$ cat config.mk
export PLATFORM = asap7
export DESIGN_NAME = spiral_anim_ctrl
export DESIGN_NICKNAME = d
export VERILOG_FILES = /design/src/rtl/spiral_pkg.sv /design/src/rtl/spiral_anim_ctrl_vsync_tick.sv /design/src/rtl/spiral_anim_ctrl.sv
export SDC_FILE = /design/constraint.sdc
export NUM_CORES = 1
export LEC_CHECK = 0
export BUFFER_PORTS_ARGS = -buffer_cell BUFx2_ASAP7_75t_R
export CAP_MARGIN = 20
export CORE_MARGIN = 1.5
export CORE_UTILIZATION = 54
export CORNER = WC
export CTS_CLUSTER_DIAMETER = 30
export DETAILED_ROUTE_END_ITERATION = 6
export PLACE_DENSITY_LB_ADDON = 0.1
export SKIP_LAST_GASP = 1
export SLEW_MARGIN = 10
export SYNTH_ARGS = -nofsm -noshare
export SYNTH_HDL_FRONTEND = slang
export SYNTH_SLANG_ARGS = --single-unit
$ cat constraint.sdc
# times in ps, capacitances in fF
create_clock -name clk -period 540 [get_ports clk]
set_input_delay 81 -clock clk [delete_from_list [all_inputs] [get_ports clk]]
set_output_delay 81 -clock clk [all_outputs]
set_load 2 [all_outputs]
$ cat src/rtl/spiral_pkg.sv
// Shared types and default widths for the spiral animation sequencer.
package spiral_pkg;

    typedef enum logic [1:0] {RUN, RAMP, DRAIN, PAUSED} state_t;

    localparam int DEFAULT_OFFSET_W = 5;
    localparam int DEFAULT_SPEED_W  = 2;

    typedef logic [DEFAULT_SPEED_W-1:0] speed_t;

endpackage

$ cat src/rtl/spiral_anim_ctrl_vsync_tick.sv
// Frame tick generation from vsync plus the palette frame counter.
// The tick is combinational in the vsync-rise cycle; frame_tick is its registered copy.
module vsync_tick #(
    parameter int PALETTE_FRAMES = 64,
    parameter int PALETTE_N      = 8
)(
    input  logic                         clk,
    input  logic                         rst,
    input  logic                         vsync,
    input  logic                         count_en,
    output logic                         tick,
    output logic                         frame_tick,
    output logic [$clog2(PALETTE_N)-1:0] palette_idx
);

    localparam int FC_W  = (PALETTE_FRAMES > 1) ? $clog2(PALETTE_FRAMES) : 1;
    localparam int PAL_W = $clog2(PALETTE_N);

    logic            vsync_q;
    logic [FC_W-1:0] frame_cnt;

    assign tick = vsync & ~vsync_q;

    // vsync_q resets high so a vsync already asserted at release is not a rising edge.
    always_ff @(posedge clk or posedge rst) begin
        if (rst) begin
            vsync_q     <= 1'b1;
            frame_tick  <= 1'b0;
            frame_cnt   <= '0;
            palette_idx <= '0;
        end else begin
            vsync_q    <= vsync;
            frame_tick <= tick;
            if (tick && count_en) begin
                if (frame_cnt == FC_W'(PALETTE_FRAMES - 1)) begin
                    frame_cnt   <= '0;
                    palette_idx <= (palette_idx == PAL_W'(PALETTE_N - 1)) ? '0 : palette_idx + 1'b1;
                end else begin
                    frame_cnt <= frame_cnt + 1'b1;
                end
            end
        end
    end

endmodule

$ cat src/rtl/spiral_anim_ctrl.sv
// Frame-rate animation sequencer: phase accumulator, speed ramp, drain-to-zero reversal, pause/step.
// Optional macro SPIRAL_AUTO_REVERSE_EN adds a periodic automatic direction toggle.
module spiral_anim_ctrl
    import spiral_pkg::*;
#(
    parameter int OFFSET_W       = DEFAULT_OFFSET_W,
    parameter int SPEED_W        = DEFAULT_SPEED_W,
    parameter int RAMP_FRAMES    = 4,
    parameter int PALETTE_FRAMES = 64,
`ifdef SPIRAL_AUTO_REVERSE_EN
    parameter int REVERSE_FRAMES = 256,
`endif
    parameter int PALETTE_N      = 8
)(
    input  logic                         clk,
    input  logic                         reset,
    input  logic                         vsync,
    input  logic [SPEED_W-1:0]           speed_target,
    input  logic                         reverse,
    input  logic                         pause_req,
    input  logic                         step,
    output logic                         pause_ack,
    output logic [3:0]                   angle_offset,
    output logic [$clog2(PALETTE_N)-1:0] palette_idx,
    output logic                         frame_tick,
    output logic                         ramping
);

    localparam int RC_W = (RAMP_FRAMES > 1) ? $clog2(RAMP_FRAMES) : 1;

    state_t              state;
    logic [OFFSET_W-1:0] acc;
    logic [SPEED_W-1:0]  cur_speed;
    logic                dir;
    logic [RC_W-1:0]     ramp_cnt;
    logic                step_pend;

    logic                tick;
    logic                count_en;
    logic                eff_rev;
    logic                rev_mismatch;
    logic                ramp_last;
    logic [OFFSET_W-1:0] adv_amt;
    logic [OFFSET_W-1:0] acc_adv;
    logic [SPEED_W-1:0]  ramp_speed;

    assign count_en     = (state != PAUSED);
    assign angle_offset = acc[OFFSET_W-1 -: 4];

    vsync_tick #(
        .PALETTE_FRAMES (PALETTE_FRAMES),
        .PALETTE_N      (PALETTE_N)
    ) u_vsync_tick (
        .clk         (clk),
        .rst         (reset),
        .vsync       (vsync),
        .count_en    (count_en),
        .tick        (tick),
        .frame_tick  (frame_tick),
        .palette_idx (palette_idx)
    );

`ifdef SPIRAL_AUTO_REVERSE_EN
    localparam int RV_W = (REVERSE_FRAMES > 1) ? $clog2(REVERSE_FRAMES) : 1;

    logic [RV_W-1:0] rev_cnt;
    logic            auto_dir;
    logic            auto_dir_n;

    // The toggle takes effect on the very tick that completes the period.
    assign auto_dir_n = auto_dir ^ (tick && count_en && rev_cnt == RV_W'(REVERSE_FRAMES - 1));
    assign eff_rev    = reverse ^ auto_dir_n;

    always_ff @(posedge clk or posedge reset) begin
        if (reset) begin
            rev_cnt  <= '0;
            auto_dir <= 1'b0;
        end else if (tick && count_en) begin
            rev_cnt  <= (rev_cnt == RV_W'(REVERSE_FRAMES - 1)) ? '0 : rev_cnt + 1'b1;
            auto_dir <= auto_dir_n;
        end
    end
`else
    assign eff_rev = reverse;
`endif

    assign rev_mismatch = (eff_rev != dir);
    assign ramp_last    = (ramp_cnt == RC_W'(RAMP_FRAMES - 1));

    // NOTE: every always_comb output gets a default first, so no path can infer a latch.
    always_comb begin
        adv_amt = OFFSET_W'(cur_speed);
        if (state == PAUSED && pause_req && cur_speed == '0)
            adv_amt = OFFSET_W'(1);
        acc_adv    = dir ? acc - adv_amt : acc + adv_amt;
        ramp_speed = (speed_target > cur_speed) ? cur_speed + 1'b1 : cur_speed - 1'b1;
    end

    // NOTE: state registers use non-blocking assignments only; later assignments in the block win.
    always_ff @(posedge clk or posedge reset) begin
        if (reset) begin
            state     <= RUN;
            acc       <= '0;
            cur_speed <= '0;
            dir       <= 1'b0;
            ramp_cnt  <= '0;
            step_pend <= 1'b0;
            pause_ack <= 1'b0;
            ramping   <= 1'b0;
        end else begin
            if (tick) begin
                if (state != PAUSED && pause_req) begin
                    state     <= PAUSED;
                    pause_ack <= 1'b1;
                    ramping   <= 1'b0;
                end else begin
                    case (state)
                        RUN: begin
                            acc <= acc_adv;
                            if (rev_mismatch) begin
                                if (cur_speed == '0) begin
                                    dir <= ~dir;
                                end else begin
                                    state    <= DRAIN;
                                    ramping  <= 1'b1;
                                    ramp_cnt <= '0;
                                end
                            end else if (speed_target != cur_speed) begin
                                state    <= RAMP;
                                ramping  <= 1'b1;
                                ramp_cnt <= '0;
                            end
                        end
                        RAMP: begin
                            acc <= acc_adv;
                            if (rev_mismatch && cur_speed != '0) begin
                                state    <= DRAIN;
                                ramp_cnt <= '0;
                            end else begin
                                if (rev_mismatch)
                                    dir <= ~dir;
                                if (speed_target == cur_speed) begin
                                    state   <= RUN;
                                    ramping <= 1'b0;
                                end else if (ramp_last) begin
                                    cur_speed <= ramp_speed;
                                    ramp_cnt  <= '0;
                                    if (ramp_speed == speed_target) begin
                                        state   <= RUN;
                                        ramping <= 1'b0;
                                    end
                                end else begin
                                    ramp_cnt <= ramp_cnt + 1'b1;
                                end
                            end
                        end
                        DRAIN: begin
                            acc <= acc_adv;
                            if (!rev_mismatch) begin
                                state <= RAMP;
                            end else if (ramp_last) begin
                                cur_speed <= cur_speed - 1'b1;
                                ramp_cnt  <= '0;
                                if (cur_speed == SPEED_W'(1)) begin
                                    dir <= ~dir;
                                    if (speed_target != '0) begin
                                        state <= RAMP;
                                    end else begin
                                        state   <= RUN;
                                        ramping <= 1'b0;
                                    end
                                end
                            end else begin
                                ramp_cnt <= ramp_cnt + 1'b1;
                            end
                        end
                        PAUSED: begin
                            if (!pause_req) begin
                                acc       <= acc_adv;
                                pause_ack <= 1'b0;
                                step_pend <= 1'b0;
                                if (rev_mismatch && cur_speed != '0) begin
                                    state    <= DRAIN;
                                    ramping  <= 1'b1;
                                    ramp_cnt <= '0;
                                end else if (speed_target != cur_speed) begin
                                    state   <= RAMP;
                                    ramping <= 1'b1;
                                end else begin
                                    state <= RUN;
                                end
                            end else if (step_pend) begin
                                acc       <= acc_adv;
                                step_pend <= 1'b0;
                            end
                        end
                        default: state <= RUN;
                    endcase
                end
            end
            // A step arriving on the same cycle as a consuming tick stays pending.
            if (state == PAUSED && step && !(tick && !pause_req))
                step_pend <= 1'b1;
        end
    end

endmodule

# Word-level counts from Yosys, hierarchy flattened

Index checks and enable logic that the tools add are counted.

Memories kept: 0
Bits in latches: 0
Bits in registers: 26
Output and inout bits: 10
Input bits: 8
Memory bits (writable): 0
ROM bits: 0

Equality and inequality tests: 43
Muxes and demuxes: 70
Bitwise logic cells: 4
Shift-type cells: 0
Add/subtract/negate cells: 7
Reduce and logical (&&, ||, !) cells: 29
Div/mod/pow operators: 0
$mul: 0
Magnitude comparators: 1

Operators by type and width:

| operator                                             | number |
|---|---|
| 2-to-1 mux 2 bit                                     | 29 |
| 2-to-1 mux 1 bit                                     | 30 |
| != test 3 bit (second input constant)                | 10 |
| != test 2 bit (second input constant)                | 12 |
| != test 4 bit (second input constant)                | 6 |
| AND reduction 8 bit                                  | 3 |
| AND reduction 10 bit                                 | 2 |
| one-hot mux 2 bit (4 select lines)                   | 2 |
| 2-to-1 mux 5 bit                                     | 3 |
| nonzero test 2 bit                                   | 6 |
| != test 5 bit (second input constant)                | 2 |
| one-hot mux 5 bit (2 select lines)                   | 1 |
| AND reduction 3 bit                                  | 3 |
| logical AND 1 bit                                    | 8 |
| adder 6 x 1 -> 6 bit (second input constant)         | 1 |
| equality test 2 bit (second input constant)          | 3 |
| equality test 6 bit (second input constant)          | 1 |
| 2-to-1 mux 6 bit                                     | 1 |
| adder 5 bit                                          | 1 |
| subtractor 5 bit                                     | 1 |
| adder 2 x 1 -> 2 bit (second input constant)         | 2 |
| equality test 2 x 1 -> 1 bit (second input constant) | 2 |
| equality test 2 bit                                  | 2 |
| logical NOT 2 bit                                    | 2 |
| other kinds (17)                                     | 21 |

# Longest topological paths before layout

Depth in word-level cells: 9
Mapped depth: 11

# By module

A second synthesis with hierarchy kept.

Cell total of the unflattened synthesis: 209
Area total of the unflattened synthesis: 28.169 um^2

Modules (own cells, without submodules):

| module           | area each (um^2) | seq. area each (um^2) | instances | cells an instance |
|---|---|---|---|---|
| spiral_anim_ctrl | 20.602           | 5.686                 | 1         | 167 |
| vsync_tick       | 7.567            | 4.170                 | 1         | 42 |

# Worst setup path after synthesis

No wires, ideal clock.

Path type: reg-to-reg
From: reg state[1]
To: reg acc[3]
Cell stages (with the launch flop): 11
Path slack: -37.3 ps
Arrival time: 543.1 ps
Buffers on the path: 1
Path through: DFFASRHQNx1 > NOR2x1 > BUFx2 > AND2x2 > OA21x2 > OA21x2 > FAx1 > FAx1 > OR3x1 > AO21x1 > XNOR2x2

Longest elaborated chain between the ends: 9
Elaborated cells between the ends (all ways): 19

Ends and longest elaborated chain:

| element                                         | line                                            | text |
|---|---|---|
| start: declaration                              | spiral_anim_ctrl.sv:31                          | `state_t state;` |
| start signal: assignment                        | spiral_anim_ctrl.sv:102                         | `state <= RUN;` |
| start signal: assignment                        | spiral_anim_ctrl.sv:113                         | `state <= PAUSED;` |
| start signal: assignment                        | spiral_anim_ctrl.sv:124                         | `state <= DRAIN;` |
| equality test 2 bit                             | spiral_anim_ctrl.sv:93, spiral_anim_ctrl.sv:117 |  |
| logical AND 1 bit (2 in series)                 | spiral_anim_ctrl.sv:93                          | `if (state == PAUSED && pause_req && cur_speed == '0)` |
| 2-to-1 mux 2 bit                                | spiral_anim_ctrl.sv:93                          |  |
| adder 5 bit or subtractor 5 bit (tied branches) | spiral_anim_ctrl.sv:95                          | `acc_adv = dir ? acc - adv_amt : acc + adv_amt;` |
| 2-to-1 mux 5 bit                                | spiral_anim_ctrl.sv:95                          |  |
| 2-to-1 mux 5 bit                                | spiral_anim_ctrl.sv:192                         | `end else if (step_pend) begin` |
| 2-to-1 mux 5 bit                                | spiral_anim_ctrl.sv:178                         | `if (!pause_req) begin` |
| one-hot mux 5 bit (2 select lines)              | spiral_anim_ctrl.sv:117                         | `case (state)` |
| end signal: assignment                          | spiral_anim_ctrl.sv:119                         | `acc <= acc_adv;` |
| end signal: assignment                          | spiral_anim_ctrl.sv:179                         | `acc <= acc_adv;` |
| end signal: assignment                          | spiral_anim_ctrl.sv:193                         | `acc <= acc_adv;` |
| end: declaration                                | spiral_anim_ctrl.sv:32                          | `logic [OFFSET_W-1:0] acc;` |

Several ways; a longest one is shown, not always the timed one. The select of a mux whose other input is x is not followed.
A chain may end at the register's enable or synchronous reset.

# Worst setup path in the final report

Ends and elaborated chain as after synthesis.

==> results.md <==
- Critical path peak fanout: 3
- DRT Pass-1 Iters: 4
- Main combinational cell family by area after synthesis: simple AND/OR/NAND/NOR gates
- Routed Antenna Nets: 0
- M4 WL post-DR: about 36 um
- Prevailing post-synth register cell: DFFASRHQNx1
- Peak Freq: between 1500 and 2000 MHz
- YS warnings: 1
- Most frequent cells in the layout: BUFx2, DFFASRHQNx1, TIEHIx1, INVx1, AO21x1
- Ant diodes: 0
- CTS Sinks: 26
- Die Wd: slightly above 10 um
- Simple-Gate Fraction of Synth Area: between 20% and 30%
- Top-Level Pins: 18
- RSZ-0062 raised after global routing: false
- FF+latch count, synth: 26
- Final wirelength: a little over 500 um
- Residual DRC count: 0
- Combined area of the multi-input logic cells: 15.54 um2
- Vias in the first global route: 1,932
- WP buf/inv: 0
- # nets final: between 200 and 300
- Share of layout cells above drive strength 1: a little over a third
- Overall Global Routing Usage: 6.317%
- Max cap viols: 0
- Leakage power: 284.7 nW
- Clock-pin slew on the worst setup and hold paths: 66 ps
- CTS H-tree depth: 1
- Leading cell type in the layout, fill and taps excluded: BUFx2
- WL per Instance: roughly 1.7 um
- Port bufs: 17
- Cell area after layout: 31.32 um2
- Skew-Pair Late Insertion Delay: 74 ps
- CP endpoint kind: flip-flop
- Largest net degree at the start of global routing: 18
- Post-synthesis cell type count: 32
- Hold Crit Class: input port to flip-flop
- Post-synthesis xor/xnor area fraction: between 10% and 20%
- Final Hold Fails: 0
- GRT overflow: 0
- First-pass GRT wire length: between 800 and 900 um
- Compound-Gate Fraction of Synth Area: around 22%
- Via count: slightly below 2,000
- M2 wire length: between 150 and 200 um
- P&R area growth vs syn: 14.38%
- Syn avg cell area: roughly 0.13 um2
- Core box area: approximately 48 um2
- Util after Layout: 65.59%
- Area after DPL: 30.85 um2
- Number of vias per cell: 6.622
- Final worst slack: 28.61 ps
- Root buf cell: BUFx2
- Clock skew: about 8.0 ps
- Status: finished clean
- DRT iter0 DRCs: between 70 and 80
- Mapped Cells: about 200
- Endpoints failing setup: 0
- Finished Layout Cells: between 200 and 300
- Slowest stage delay, CP: approximately 110 ps
- Die Area: roughly 100 um2
- Register Area: about 9.9 um2
- Post-synth top area cell: DFFASRHQNx1
- Maximum VDD drop: 2.010 mV
- Area share of fa/ha/maj cells after synthesis: 1.491%
- Mapped Area: 27.38 um2
- Top cell type's share of synthesized area: a little over a third
- Die Y: 10.12 um
- Post-CTS Resized: 0
- Actual slew at the worst max-slew pin: between 150 and 200 ps
- Inserted Clock Buffers: 3
- Hold Buf Count CTS: 1
- Crit path max-delay family: adder cells
- Worst EP arrival: 568 ps
- Clock buffer depth: 2
- Post-Place Cells: around 290
- P per Cell Area: between 9000 and 10,000 nW/um2
- Initial Utilization: 57.34%
- Fill cell count: 280
- Post-CTS Setup Inserts: 0
- Crit path cell chain: NOR2x1 -> AND2x4 -> OA21x2 -> OA21x2 -> FAx1 -> FAx1 -> OR3x1 -> AO21x1 -> XNOR2x2
- Final-report max-slew violation count: 0
- Worst endpoint required time: 597 ps
- Final Cycle Share: a little over nine tenths
- Share of synthesized registers carrying an async set or reset: 100.0%
- Final HPWL DP: a little over 400 um
- Rows: 25
- Setup crit start kind: flip-flop
- Slowest CP cell: DFFASRHQNx1
- Tmin final: 511.4 ps
- Total Power: roughly 0.30 mW
- M3 wire length: between 200 and 300 um
- GPL Wtd Cong: 0.5284
- CTS tree: done
- Register area share after synthesis: 36.00%
- Synth top area cells: DFFASRHQNx1, AO21x1, OA21x2, OR3x1, AND2x2
- Rel. slew slack: between 40% and 50%
- Critical path class: flip-flop to flip-flop
- Place WS: between 20 and 30 ps
[metrics by stage]
step | TNS [ps] | hold slack, ps
2_1_floorplan | -8.261 | 62.14
3_3_place_gp | 0 | 88.16
3_5_place_dp | 0 | 90.90
4_1_cts | 0 | 22.41
5_1_grt | 0 | 20.59
6_report | 0 | 23.27
[synthesized netlist by cell type (2+ instances only)]
library cell and n:
NOR2x1 5, INVx1 19, AND2x2 15, XNOR2x1 3, OR2x2 5, BUFx2 12
AO21x1 17, AO32x1 2, FAx1 2, OA211x2 4, AOI22x1 3, AO211x2 2
OR3x1 16, OR4x1 3, OAI21x1 6, AND3x1 4, DFFASRHQNx1 26, XNOR2x2 6
OA21x2 14, OR5x1 3, NAND2x1 14, AND4x1 4, AO221x1 2, XOR2x2 8
[cell type report]
cell class | count | share of cell area, %
Inverter | 20 | 2.840
Clock buffer | 4 | 1.257
Multi-Input combinational cell | 142 | 49.63
Tap cell | 50 | 4.655
Tie cell | 26 | 3.631
Timing Repair Buffer | 28 | 6.518
Sequential cell | 26 | 31.47
[flip-flops by register name, indices dropped and copies added, names as in the netlist]
signal,count
step_pend,1
acc,5
pause_ack,1
cur_speed,2
ramping,1
dir,1
u_vsync_tick.frame_cnt,6
u_vsync_tick.frame_tick,1
ramp_cnt,2
u_vsync_tick.palette_idx,3
u_vsync_tick.vsync_q,1
state,2
[where the power goes]
| part | total (mW) | internal, mW | switching, mW |
|---|---|---|---|
| registers | 0.0881 | 0.0714 | 0.0166 |
| logic | 0.187 | 0.0917 | 0.0952 |
| clock network | 0.0222 | 0.00938 | 0.0129 |
[layer usage]
metal / up-vias / global-route usage [%] / part of all wire, %
M3: 102 / 14.45 / 54
M6: 0 / 0 / 0
M7: - / 0 / 0
M5: 0 / 1.543 / 2.5
M2: 1101 / 12.98 / 36
M4: 17 / 1.249 / 7.0
M1: 740 / - / -
[logic make-up after synthesis]
kind of cell,count (synthesis)
compound gates,54
xor+xnor,17
fa+ha+maj,2
flops,26
simple gates,69
other cells,1
buf+inv,34
[worst paths after layout]
path                                start                        end  slack [ps]  cells past startpoint
worst max register to register   state[1]                     acc[3]          29                      9
worst min register to register  pause_ack                  pause_ack          91                      1
max in group asynchronous           reset                   state[0]         364                      3
worst max-delay path             state[1]                     acc[3]          29                      9
worst min-delay path                vsync       u_vsync_tick.vsync_q          23                      2
min in group asynchronous           reset  u_vsync_tick.frame_cnt[5]          33                      2
(Power assumes the default switching activity.)
